$ cat src/rtl/multicycle_main_control.sv
// Main control FSM for the multicycle MIPS datapath: sequences fetch, decode,
// execute, memory and writeback, stalls memory states on mem_ready, counts
// retired instructions and flags undefined opcodes.
module multicycle_main_control #(
    parameter int unsigned CNT_W    = 16,
    parameter logic [5:0]  OP_RTYPE = 6'h00,
    parameter logic [5:0]  OP_LW    = 6'h23,
    parameter logic [5:0]  OP_SW    = 6'h2B,
    parameter logic [5:0]  OP_BEQ   = 6'h04,
    parameter logic [5:0]  OP_J     = 6'h02,
    parameter logic [5:0]  OP_ADDI  = 6'h08
) (
    input  logic             clk,
    input  logic             rst_n,
    input  logic [5:0]       opcode,
    input  logic             mem_ready,
    output logic             PCWrite,
    output logic             PCWriteCond,
    output logic             IRWrite,
    output logic             MemRead,
    output logic             MemWrite,
    output logic             RegWrite,
    output logic             IorD,
    output logic             MemtoReg,
    output logic             RegDst,
    output logic             ALUSrcA,
    output logic             addi,
    output logic [1:0]       ALUSrcB,
    output logic [1:0]       PCSource,
    output logic [1:0]       ALUop,
    output logic [3:0]       state,
    output logic             illegal_op,
    output logic             instr_retired,
    output logic [CNT_W-1:0] retire_count
);

    typedef enum logic [3:0] {
        StFetch    = 4'd0,
        StDecode   = 4'd1,
        StMemAddr  = 4'd2,
        StMemRead  = 4'd3,
        StMemWb    = 4'd4,
        StMemWrite = 4'd5,
        StExec     = 4'd6,
        StRComp    = 4'd7,
        StBranch   = 4'd8,
        StJump     = 4'd9,
        StAddiExec = 4'd10,
        StAddiWb   = 4'd11
    } state_e;

    state_e           state_q, state_d;
    logic             illegal_q, illegal_d;
    logic [CNT_W-1:0] count_q, count_d;
    logic             retire;

    // State, illegal-opcode pulse and retire counter; reset wins and aborts any instruction.
    always_ff @(posedge clk) begin
        if (!rst_n) begin
            state_q   <= StFetch;
            illegal_q <= 1'b0;
            count_q   <= '0;
        end else begin
            state_q   <= state_d;
            illegal_q <= illegal_d;
            count_q   <= count_d;
        end
    end

    // Next-state decode and retire detection.
    always_comb begin
        state_d   = StFetch;
        illegal_d = 1'b0;
        unique case (state_q)
            StFetch:    state_d = mem_ready ? StDecode : StFetch;
            StDecode: begin
                if (opcode == OP_RTYPE) begin
                    state_d = StExec;
                end else if (opcode == OP_LW || opcode == OP_SW) begin
                    state_d = StMemAddr;
                end else if (opcode == OP_BEQ) begin
                    state_d = StBranch;
                end else if (opcode == OP_J) begin
                    state_d = StJump;
                end else if (opcode == OP_ADDI) begin
                    state_d = StAddiExec;
                end else begin
                    state_d   = StFetch;
                    illegal_d = 1'b1;
                end
            end
            StMemAddr: begin
                if (opcode == OP_LW) begin
                    state_d = StMemRead;
                end else if (opcode == OP_SW) begin
                    state_d = StMemWrite;
                end else begin
                    state_d = StFetch;
                end
            end
            StMemRead:  state_d = mem_ready ? StMemWb : StMemRead;
            StMemWrite: state_d = mem_ready ? StFetch : StMemWrite;
            StExec:     state_d = StRComp;
            StAddiExec: state_d = StAddiWb;
            default:    state_d = StFetch;
        endcase

        retire = 1'b0;
        unique case (state_q)
            StMemWb, StRComp, StBranch, StJump, StAddiWb: retire = 1'b1;
            StMemWrite: retire = mem_ready;
            default:    retire = 1'b0;
        endcase
        // An instruction caught by reset never retires.
        retire  = retire & rst_n;
        count_d = retire ? count_q + CNT_W'(1) : count_q;
    end

    // Moore output decode; write strobes are masked while reset is asserted.
    always_comb begin
        PCWrite     = 1'b0;
        PCWriteCond = 1'b0;
        IRWrite     = 1'b0;
        MemRead     = 1'b0;
        MemWrite    = 1'b0;
        RegWrite    = 1'b0;
        IorD        = 1'b0;
        MemtoReg    = 1'b0;
        RegDst      = 1'b0;
        ALUSrcA     = 1'b0;
        addi        = 1'b0;
        ALUSrcB     = 2'b00;
        PCSource    = 2'b00;
        ALUop       = 2'b00;
        unique case (state_q)
            StFetch: begin
                MemRead = 1'b1;
                IRWrite = mem_ready;
                PCWrite = mem_ready;
                ALUSrcB = 2'b01;
            end
            StDecode:   ALUSrcB = 2'b11;
            StMemAddr: begin
                ALUSrcA = 1'b1;
                ALUSrcB = 2'b10;
            end
            StMemRead: begin
                MemRead = 1'b1;
                IorD    = 1'b1;
            end
            StMemWb: begin
                RegWrite = 1'b1;
                MemtoReg = 1'b1;
            end
            StMemWrite: begin
                MemWrite = 1'b1;
                IorD     = 1'b1;
            end
            StExec: begin
                ALUSrcA = 1'b1;
                ALUop   = 2'b10;
            end
            StRComp: begin
                RegWrite = 1'b1;
                RegDst   = 1'b1;
            end
            StBranch: begin
                ALUSrcA     = 1'b1;
                ALUop       = 2'b01;
                PCWriteCond = 1'b1;
                PCSource    = 2'b01;
            end
            StJump: begin
                PCWrite  = 1'b1;
                PCSource = 2'b10;
            end
            StAddiExec: begin
                ALUSrcA = 1'b1;
                ALUSrcB = 2'b10;
                ALUop   = 2'b10;
                addi    = 1'b1;
            end
            StAddiWb:   RegWrite = 1'b1;
            default:    ;
        endcase
        if (!rst_n) begin
            PCWrite     = 1'b0;
            PCWriteCond = 1'b0;
            IRWrite     = 1'b0;
            MemWrite    = 1'b0;
            RegWrite    = 1'b0;
        end
    end

    assign state         = state_q;
    assign illegal_op    = illegal_q;
    assign instr_retired = retire;
    assign retire_count  = count_q;

endmodule

$ cat config.mk
export PLATFORM = asap7
export DESIGN_NAME = multicycle_main_control
export DESIGN_NICKNAME = d
export VERILOG_FILES = /design/src/rtl/multicycle_main_control.sv
export SDC_FILE = /design/constraint.sdc
export NUM_CORES = 1
export LEC_CHECK = 0
export BUFFER_PORTS_ARGS = -buffer_cell BUFx2_ASAP7_75t_R
export CORE_MARGIN = 1.2
export CORE_UTILIZATION = 25
export CORNER = BC
export DETAILED_ROUTE_END_ITERATION = 12
export PLACE_DENSITY = 0.45
export SLEW_MARGIN = 25
export SYNTH_ARGS = -nofsm -noshare
export SYNTH_HDL_FRONTEND = slang
export SYNTH_SLANG_ARGS = --single-unit
$ cat constraint.sdc
# times in ps, capacitances in fF
create_clock -name clk -period 180 [get_ports clk]
set_input_delay 9 -clock clk [delete_from_list [all_inputs] [get_ports clk]]
set_output_delay 9 -clock clk [all_outputs]
set_load 1 [all_outputs]
* After elaboration in Yosys (flattened, before gate mapping) *
Index checks and enable logic that the tools add are counted.

storage, ports and cells
  memories kept = 0
  input port bits = 9
  ROM bits = 0
  bits in latches = 0
  bits in writable memories = 0
  word-level logic and storage cells = 66
  bits in registers = 21

cells by class
  reductions and logical operators = 11
  equality and inequality tests = 16
  $mul = 0
  add/sub/neg operators = 1
  multiplexer cells = 32
  order comparisons = 0
  bitwise gates (word level) = 3
  shifts and indexed selects = 0
  divide/modulo/power cells = 0

operators by type and width
  operator                 number
  $pmux W4 S7              1
  $mux W4                  5
  $mux W1                  17
  $add A16 B1 Y16 const B  1
  $eq A4 B3 Y1 const B     4
  $eq A4 B4 Y1 const B     4
  $eq A6 B6 Y1 const B     2
  $mux W3                  4
  $eq A4 B2 Y1 const B     2
  $pmux W2 S2              2
  $reduce_or A2 Y1         4
  $eq A6 B2 Y1 const B     1
  $eq A6 B3 Y1 const B     1
  $eq A6 B4 Y1 const B     1
  $logic_not A6 Y1         1
  $pmux W2 S3              1
  $reduce_or A6 Y1         1
  $reduce_or A5 Y1         1
  $eq A4 B1 Y1 const B     1
  $logic_not A4 Y1         1
  $pmux W1 S2              2
  $reduce_or A4 Y1         1
  $reduce_or A3 Y1         1
  $not A1 Y1               2
  other kinds (2)          2

* Logic depth before layout (Yosys ltp) *
Gate-level depths: netlist of the first run.

  depth in word-level cells = 7
  mapped depth = 7
  depth with buffers taken out = 5

* Least setup slack after synthesis of the first run *
OpenSTA, ideal clock, no wires.

  kind = register to register
  from = register state_q[2] (netlist: state[2])
  to = register count_q[6] (netlist: retire_count[6])
  library setup time = 15.2 ps
  slack = -12.1 ps
  cell stages (with the launch flop) = 8
  arrival time = 176.9 ps
  path buffers = 2
  cells stage by stage = DFFHQNx1 AND2x2 AO21x1 BUFx3 OR4x1 BUFx6f OAI21x1 AND3x2

on the way
  longest elaborated chain between the ends = 4
  elaborated cells on any way between the ends = 9
  classes of those cells = eq/ne: 6; mux: 1; bitwise: 1; reduce/logical: 1

ends and longest elaborated chain
  what                                                 RTL line  RTL
  start, declared                                      52        state_e state_q, state_d;
  start signal, assigned                               60        state_q <= StFetch;
  start signal, assigned                               64        state_q <= state_d;
  $eq A4 B4 Y1 / $eq A4 B3 Y1 (equally long branches)  109       unique case (state_q)
  $reduce_or A5 Y1                                     109
  $pmux W1 S2 *                                        109
  $and A1 B1 Y1 *                                      115       retire = retire & rst_n;
  end signal, assigned                                 66        count_q <= count_d;
  end, declared                                        54        logic [CNT_W-1:0] count_q, count_d;

Every way passes the cells marked *; elsewhere a longest branch is shown, timed or not.
A chain may end at the register's enable or synchronous reset.

* Final worst setup path of the first run *
  from = register state_q[0] (netlist: state[0])
  to = output RegWrite

on the way
  longest elaborated chain between the ends = 4
  elaborated cells on any way between the ends = 6
  classes of those cells = eq/ne: 3; mux: 2; reduce/logical: 1

ends and longest elaborated chain
  what                                                 RTL line  RTL
  $eq A4 B3 Y1 / $eq A4 B4 Y1 (equally long branches)  135       unique case (state_q)
  $reduce_or A3 Y1 (no source line) *                  --
  $mux W1 *                                            135
  $mux W1 *                                            186       if (!rst_n) begin
  end, declared                                        22        output logic RegWrite,

Marked as above.

==> results.json, run 1 <==
{
  "max_stage_delay_ps": 52,
  "power.density_mw_per_mm2": 10900,
  "numCtsBuffers": 3,
  "worst_pin_slew_ps": 46.0,
  "routed_wirelength_um": 574,
  "syn_area_um2": 21.5,
  "drive_above_1_share_pct": 58.6,
  "first_iter_violations": 82,
  "setup_ws_ps": -9.46,
  "htree_levels": 1,
  "critPathBufInv": 4,
  "first_pass_iters": 2,
  "yosysSeqAreaShare_pct": 28.4,
  "synth_compound_area_share_pct": 18.0,
  "whs_endpoint": "state[1]",
  "rsz0062_at_grt": "yes",
  "diodes": 0,
  "violations": "setup timing",
  "cap_violations": 0,
  "final_common_cell": "BUFx2",
  "startpoint_type": "flip-flop",
  "synth-xor-area-share_pct": 6.83,
  "hold_path_startpoint": "opcode[0]",
  "crit_arrival_ps": 180,
  "io_pins": 48,
  "portBuffers": 47,
  "dieWidth_um": 11.7,
  "synth_cell_types": 31,
  "crit_cells": 7,
  "worst_ep_required_time_ps": 171,
  "postSynthAreaPerCell_um2": 0.114,
  "ir_drop_v": 0.00258,
  "layout_min_cycle_time_ps": 189,
  "critPathSlowestCell": "DFFHQNx2",
  "root_buffer": "BUFx2",
  "setup_viol": 15,
  "grt_pass1_wl_um": 904,
  "yosysWarnings": 1,
  "min_path_cells": 3,
  "initial_utilization_pct": 26.2,
  "core_um2": 82.3,
  "finalHoldViolations": 0,
  "netlist_instances": 189,
  "clock.fmax_mhz": 5280,
  "viasPerCell": 5.91,
  "synth_comb_area_leader": "simple AND/OR/NAND/NOR gates",
  "grt_pass1_vias": 1914,
  "r2r-end": "retire_count[8]",
  "clk_pin_slew_ps": 27,
  "outcome": "complete, but fails checks",
  "end_kind": "output pin",
  "track_usage_pct": 5.10,
  "cp_max_fo": 4,
  "leakagePower_nw": 26.6,
  "slew_violations": 0,
  "die_h_um": 11.7,
  "critPathMostFrequentCell": "BUFx3",
  "syn_nets": 198,
  "skew_ps": 2.96,
  "area_delta_synth_final_pct": 49.6,
  "design_power_total_mw": 0.352,
  "reg2reg_setup_slack_ps": -7,
  "final_nets": 288,
  "r2r_cells": 7,
  "grt_start_max_net_pins": 25,
  "overflow": 0,
  "crit_type": "reg -> out",
  "clkLatencyLatePin_ps": 36,
  "fin_crit_sh_pct": 105,
  "min_path_type": "in -> reg",
  "drc": 0,
  "cp_top_family": "flip-flops",
  "timing.rr.start": "state[0]",
  "wl_per_cell_um": 1.67,
  "yosys.area_share.simple_pct": 36.5,
  "clock-sinks": 21,
  "crit_path_cell_trace": "BUFx3 > INVx2 > BUFx6f > NAND2x2 > AO32x1 > AND2x2 > BUFx3",
  "synth_adder_area_share_pct": 0,
  "ant_nets": 0,
  "slew_headroom_pct": 85.6,
  "num_rows": 33,
  "dieArea_um2": 137,
  "place_hpwl_um": 427,
  "dpl_worst_slack_ps": -8.86,
  "final_cell_mix": "BUFx2 (44), BUFx3 (41), INVx1 (23)",
  "vias": 2034,
  "place.gp.congestion": 0.535,
  "clock_path_buffers": 2,
  "tritoncts": "built",
  "ys_ff_latch": 21
}
[synth_stat cells]
cell type	n	area, um2
XOR2x2	2	0.321
BUFx2	8	0.583
AO22x1	1	0.131
AOI21x1	1	0.117
OA21x2	12	1.22
NOR2x1	6	0.525
AO221x1	1	0.146
AO21x2	1	0.102
AND3x2	3	0.306
INVx2	1	0.0583
AND4x1	2	0.204
AO33x2	1	0.146
OR5x1	3	0.350
OR4x1	12	1.22
OR2x2	3	0.262
BUFx6f	2	0.292
AOI211x1	2	0.350
AO21x1	7	0.612
NAND2x1	7	0.612
AO32x1	3	0.350
BUFx3	1	0.0875
AND2x2	20	1.75
OAI21x1	5	0.583
OR3x1	13	1.14
INVx3	2	0.146
AND3x1	17	1.49
OA211x2	1	0.117
XNOR2x2	5	0.802
DFFHQNx1	21	6.12
XNOR2x1	2	0.350
INVx1	24	1.05
[layer usage]
| layer | vias up | routed length (um) | global-route usage, % | part of all wire [%] |
|---|---|---|---|---|
| M2 | 1070 | 225 | 11.2 | 39 |
| M7 | - | 0 | 0 | 0 |
| M6 | 0 | 0 | 0 | 0 |
| M3 | 116 | 269 | 9.79 | 47 |
| M5 | 0 | 17 | 1.67 | 3.0 |
| M1 | 825 | - | - | - |
| M4 | 23 | 61 | 2.27 | 11 |
[worst max path at each step]
stage,from,endpoint,slack (ps)
floorplan,state[2],retire_count[6],-12
global placement,state[2],retire_count[10],-7
detailed placement,state[2],retire_count[10],-9
CTS,state[0],RegWrite,-11
global route,state[0],RegWrite,-18
finish,state[0],RegWrite,-9
[flip-flops by register name (all words and copies together), names as in the netlist]
register      count
illegal_op        1
state             4
retire_count     16
[power breakdown]
part	switching (mW)	internal (mW)	total (mW)
Sequential	0.00119	0.176	0.177
Combinational	0.0264	0.0301	0.0565
Clock	0.0578	0.0604	0.118
Total	0.0854	0.267	0.352
[cells by family after synthesis]
family,after synthesis
simple gates,86
compound gates,35
flops,21
xor+xnor,9
buf+inv,38
[metrics by stage]
step / util, % / TNS (ps) / area (um2) / cells / hold WS [ps]
2_1_floorplan: - / -81.3 / 21.5 / 189 / 21.5
3_3_place_gp: 35.1 / -32.2 / 28.9 / 322 / 38.4
3_5_place_dp: 35.1 / -48.1 / 28.9 / 322 / 38.7
4_1_cts: 37.9 / -50.3 / 31.1 / 338 / 4.09
5_1_grt: 39.2 / -191 / 32.2 / 344 / 4.85
6_report: 39.2 / -72.5 / 32.2 / 344 / 4.47
[worst reg2reg max path: stages (launching register included)]
cell	delay [ps]
DFFHQNx2	51
BUFx3	18
NOR2x2	8
AO21x2	23
OR4x1	31
BUFx6f	18
OAI21x1	10
AND3x2	20
[repair_timing]
item	CTS	global route
hold buffers	1	0
gates resized for setup	20	18
gates cloned	1	1
setup buffers	10	6
hold endpoints to repair	1	0
endpoints found under the setup margin	18	25
pin swaps	6	15
[final cells by class]
cell class | count | area [um2]
sequential | 21 | 6.18
multi-input combinational | 130 | 13.8
timing repair buffer | 96 | 8.59
fill | 484 | 50.0
inverter | 27 | 1.27
tap | 66 | 1.92
clock buffer | 4 | 0.452
Power figures use the tool's default switching activity.
==> inputs of run 2 (changes only) <==
--- a/config.mk
+++ b/config.mk
@@ -5,12 +5,14 @@
 export SDC_FILE = /design/constraint.sdc
 export NUM_CORES = 1
 export LEC_CHECK = 0
+export ABC_CLOCK_PERIOD_IN_PS = 210
 export BUFFER_PORTS_ARGS = -buffer_cell BUFx2_ASAP7_75t_R
 export CORE_MARGIN = 1.2
 export CORE_UTILIZATION = 25
 export CORNER = BC
 export DETAILED_ROUTE_END_ITERATION = 12
-export PLACE_DENSITY = 0.45
+export PLACE_DENSITY = 0.44
+export SETUP_SLACK_MARGIN = 40.0
 export SLEW_MARGIN = 25
 export SYNTH_ARGS = -nofsm -noshare
 export SYNTH_HDL_FRONTEND = slang
==> constraint.sdc (replaced) <==
# times in ps, capacitances in fF
create_clock -name clk -period 210 [get_ports clk]
set_input_delay 10.5 -clock clk [delete_from_list [all_inputs] [get_ports clk]]
set_output_delay 10.5 -clock clk [all_outputs]
set_load 1 [all_outputs]
==> results.json, run 2 (same netlist as run 1, synthesis figures left out) <==
{
  "portBuffers": 47,
  "clock_path_buffers": 2,
  "grt_start_max_net_pins": 25,
  "die_h_um": 11.7,
  "min_path_type": "in -> reg",
  "startpoint_type": "flip-flop",
  "core_um2": 82.3,
  "skew_ps": 3.17,
  "root_buffer": "BUFx2",
  "io_pins": 48,
  "area_delta_synth_final_pct": 51.6,
  "worst_pin_slew_ps": 44.6,
  "clock-sinks": 21,
  "viasPerCell": 5.85,
  "place.gp.congestion": 0.521,
  "leakagePower_nw": 27.0,
  "cp_top_family": "flip-flops",
  "critPathBufInv": 2,
  "wl_per_cell_um": 1.70,
  "dieArea_um2": 137,
  "slew_violations": 0,
  "final_nets": 289,
  "vias": 2018,
  "cap_violations": 0,
  "utilization_pct": 39.7,
  "fin_crit_sh_pct": 90.4,
  "clock.fmax_mhz": 5270,
  "tns_ps": 0,
  "crit_type": "reg -> out",
  "critPathSlowestCell": "DFFHQNx2",
  "dieWidth_um": 11.7,
  "num_rows": 33,
  "diodes": 0,
  "hold_path_startpoint": "opcode[0]",
  "clkLatencyLatePin_ps": 36,
  "first_pass_iters": 4,
  "htree_levels": 1,
  "first_iter_violations": 59,
  "cp_max_fo": 5,
  "stdcell_count": 345,
  "routed_wirelength_um": 586,
  "ir_drop_v": 0.00200,
  "crit_arrival_ps": 179,
  "end_kind": "output pin",
  "worstSetupStartpoint": "state[1]",
  "overflow": 0,
  "grt_pass1_wl_um": 912,
  "final_cell_mix": "BUFx3 (40), BUFx2 (39), INVx1 (23)",
  "crit_path_cell_trace": "BUFx6f > AND3x1 > AND4x1 > AO21x1 > BUFx3",
  "power.density_mw_per_mm2": 9370,
  "numCtsBuffers": 3,
  "placed_cells": 307,
  "slew_headroom_pct": 86.1,
  "drc": 0,
  "largest_reg_flops": 16,
  "clk_pin_slew_ps": 29,
  "max_stage_delay_ps": 53,
  "worst_ep_required_time_ps": 200,
  "ant_nets": 0,
  "rsz0062_at_grt": "yes",
  "place_hpwl_um": 408,
  "layout_min_cycle_time_ps": 190,
  "outcome": "complete, no violations",
  "tritoncts": "built",
  "grt_pass1_vias": 1931,
  "timing.rr.start": "state[1]",
  "track_usage_pct": 5.12,
  "finalHoldViolations": 0,
  "setup_viol": 0,
  "final_common_cell": "BUFx3",
  "drive_above_1_share_pct": 58.1,
  "initial_utilization_pct": 26.2
}
run 2: cell types whose count changed in the layout (fill, tap and decap cells not counted), sizes merged:
cell  delta
AO21     +1
run 2: worst paths after layout:
path                 endpoint  slack [ps]  depth (start not counted)
max reg2reg   retire_count[7]          22                          6
min reg2reg  retire_count[14]          50                          2
max                   PCWrite          20                          5
min                  state[1]           5                          3
run 2: through the flow:
stage	hold slack, ps	setup WS [ps]	total power, mW	area [um2]
floorplan	23.0	17.9	0.183	21.5
global placement	39.6	15.7	0.197	27.4
detailed placement	39.8	14.2	0.196	27.4
CTS	4.79	21.1	0.306	31.8
global route	4.32	13.4	0.315	32.7
finish	5.42	20.1	0.306	32.7
run 2: tightest hold or removal path, delay by kind of cell:
kind	cells	cell delay, ps
buf+inv	1	13
compound gates	2	30
run 2: cell type report:
class	count	area, um2
clock buffer	4	0.452
fill	442	49.6
inverter	27	1.27
multi-input combinational	131	13.9
sequential	21	6.15
tap	66	1.92
timing repair buffer	96	8.98
run 2: report_power, final:
group / switching (mW) / internal [mW] / leakage, nW
clock: 0.0519 / 0.0519 / 0.359
sequential: 0.000690 / 0.151 / 3.55
combinational: 0.0237 / 0.0272 / 23.1
run 2: layer usage:
metal | part of all wire, % | global-route usage [%] | vias to the layer above | wire length (um)
M4 | 10 | 2.50 | 22 | 59
M5 | 2.7 | 1.12 | 0 | 16
M6 | 0 | 0 | 0 | 0
M1 | - | - | 829 | -
M7 | 0 | 0 | - | 0
M3 | 48 | 10.1 | 107 | 279
M2 | 40 | 11.1 | 1060 | 232
run 2: repair_timing:
action | in CTS | in global routing
endpoints found under the hold margin | 1 | 0
pin swaps | 16 | 13
setup buffers | 26 | 5
cloned | 2 | 0
setup endpoints to repair | 33 | 35
hold buffers | 1 | 0
resized for setup | 40 | 11
==> inputs of run 3 (changes only) <==
--- a/config.mk
+++ b/config.mk
@@ -8,10 +8,10 @@
 export ABC_CLOCK_PERIOD_IN_PS = 210
 export BUFFER_PORTS_ARGS = -buffer_cell BUFx2_ASAP7_75t_R
 export CORE_MARGIN = 1.2
-export CORE_UTILIZATION = 25
+export CORE_UTILIZATION = 53
 export CORNER = BC
 export DETAILED_ROUTE_END_ITERATION = 12
-export PLACE_DENSITY = 0.44
+export PLACE_DENSITY = 0.79
 export SETUP_SLACK_MARGIN = 40.0
 export SLEW_MARGIN = 25
 export SYNTH_ARGS = -nofsm -noshare
==> results.json, run 3 (same netlist as run 1, synthesis figures left out) <==
{
  "p_comb_share_pct": 17.7,
  "final_nets": 281,
  "wl_m4_um": 80,
  "clock.fmax_mhz": 5210,
  "setup_viol": 0,
  "timing.rr.start": "state[0]",
  "fin_crit_sh_pct": 91.4,
  "area_delta_synth_final_pct": 44.0,
  "layout_min_cycle_time_ps": 192,
  "ir_drop_v": 0.00397,
  "skew_ps": 2.70,
  "initial_utilization_pct": 54.9,
  "viasPerCell": 6.54,
  "wl_m2_um": 189,
  "clkLatencyLatePin_ps": 35,
  "grt_pass1_vias": 1847,
  "power.density_mw_per_mm2": 8830,
  "first_iter_violations": 31,
  "pwr-share-seq_pct": 55.3,
  "m3WireLength_um": 268,
  "largest_reg_flops": 16,
  "core_um2": 39.2,
  "overflow": 0,
  "crit_path_cell_trace": "BUFx3 > AND3x1 > AND4x1 > AO21x1 > BUFx3",
  "wl_per_cell_um": 1.79,
  "grt_pass1_wl_um": 846,
  "critPathMostFrequentCell": "BUFx3",
  "final_cell_area_um2": 31.0,
  "rsz0062_at_grt": "yes",
  "critPathBufInv": 2,
  "place_hpwl_um": 367,
  "p_int_mw": 0.202,
  "dieArea_um2": 77.0,
  "end_kind": "output pin",
  "leakagePower_nw": 25.7,
  "cp_max_fo": 5,
  "cap_violations": 0,
  "critPathSlowestCell": "DFFHQNx2",
  "outcome": "complete, no violations",
  "final_common_cell": "BUFx2",
  "die_h_um": 8.78,
  "grt_start_max_net_pins": 25,
  "portBuffers": 47,
  "crit_arrival_ps": 182,
  "slew_headroom_pct": 84.8,
  "cp_top_family": "flip-flops",
  "drive_above_1_share_pct": 56.8,
  "clock-sinks": 21,
  "clockPowerShare_pct": 27.0,
  "ant_nets": 0,
  "design_power_total_mw": 0.274,
  "post_dp_cell_area_um2": 26.6,
  "numCtsBuffers": 3,
  "diodes": 0,
  "max_stage_delay_ps": 56,
  "cts_hold_buffers": 0,
  "final_cell_mix": "BUFx2 (41), BUFx3 (36), INVx1 (23)",
  "power_switching_share_pct": 26.5,
  "hold_path_startpoint": "opcode[4]",
  "utilization_pct": 79.1,
  "worst_ep_required_time_ps": 200,
  "num_rows": 23,
  "startpoint_type": "flip-flop",
  "vias": 2072,
  "routed_wirelength_um": 567,
  "place.gp.congestion": 0.489,
  "tns_ps": 0,
  "min_path_type": "in -> reg",
  "dieWidth_um": 8.78,
  "drc": 0,
  "htree_levels": 1,
  "track_usage_pct": 8.44,
  "first_pass_iters": 2,
  "worst_pin_slew_ps": 48.5,
  "crit_type": "reg -> out",
  "finalHoldViolations": 0,
  "clock_path_buffers": 2,
  "worstSetupStartpoint": "state[3]",
  "clk_pin_slew_ps": 27,
  "tritoncts": "built",
  "slew_violations": 0,
  "root_buffer": "BUFx2",
  "io_pins": 48,
  "switching_power_mw": 0.0726
}
[run 3: cell type report]
cell class,count,area [um2]
Clock buffer,4,0.292
Inverter,27,1.34
Multi-Input combinational cell,130,13.8
Sequential cell,21,6.17
Tap cell,46,1.34
Timing Repair Buffer,89,8.12
Fill cell,189,8.19
[run 3: power by group through the flow]
stage	Combinational (mW)	Sequential, mW	Clock (mW)
after global routing	0.0501	0.152	0.0785
after detailed placement	0.0386	0.158	0
final	0.0485	0.152	0.0740
after floorplan	0.0253	0.158	0
after CTS	0.0456	0.152	0.0728
after global placement	0.0386	0.158	0
[run 3: worst paths after layout]
| check | endpoint | slack, ps | cells after the start |
|---|---|---|---|
| hold reg to reg | retire_count[14] | 49 | 2 |
| setup / recovery | PCWrite | 18 | 5 |
| hold / removal | state[1] | 2 | 3 |
| setup reg to reg | retire_count[7] | 18 | 7 |
[run 3: through the flow]
stage                     std cells  worst slack (ps)  hold WS, ps
after floorplan                 189              17.9         23.0
after global placement          285              7.81         40.2
after detailed placement        285              5.05         41.1
after CTS                       312              21.3         2.09
after global routing            317              12.8        0.664
final                           317              18.0         1.62
[run 3: routing by layer]
| metal | vias to the layer above | global-route usage [%] | share of wire [%] |
|---|---|---|---|
| M1 | 809 | - | - |
| M2 | 1057 | 18.1 | 33 |
| M3 | 177 | 16.2 | 47 |
| M4 | 29 | 3.36 | 14 |
| M5 | 0 | 3.56 | 5.1 |
| M6 | 0 | 0 | 0 |
| M7 | - | 0 | 0 |
[run 3: timing repair]
action | in CTS | in global routing
endpoints found under the setup margin | 33 | 33
pin swaps | 20 | 9
setup buffers | 22 | 4
gates cloned | 1 | 1
resized for setup | 35 | 18
[run 3: worst min-delay path: cells and delay by family]
kind	cells	cell delay (ps)
AO/OA/AOI/OAI	2	26
buffers and inverters	1	12
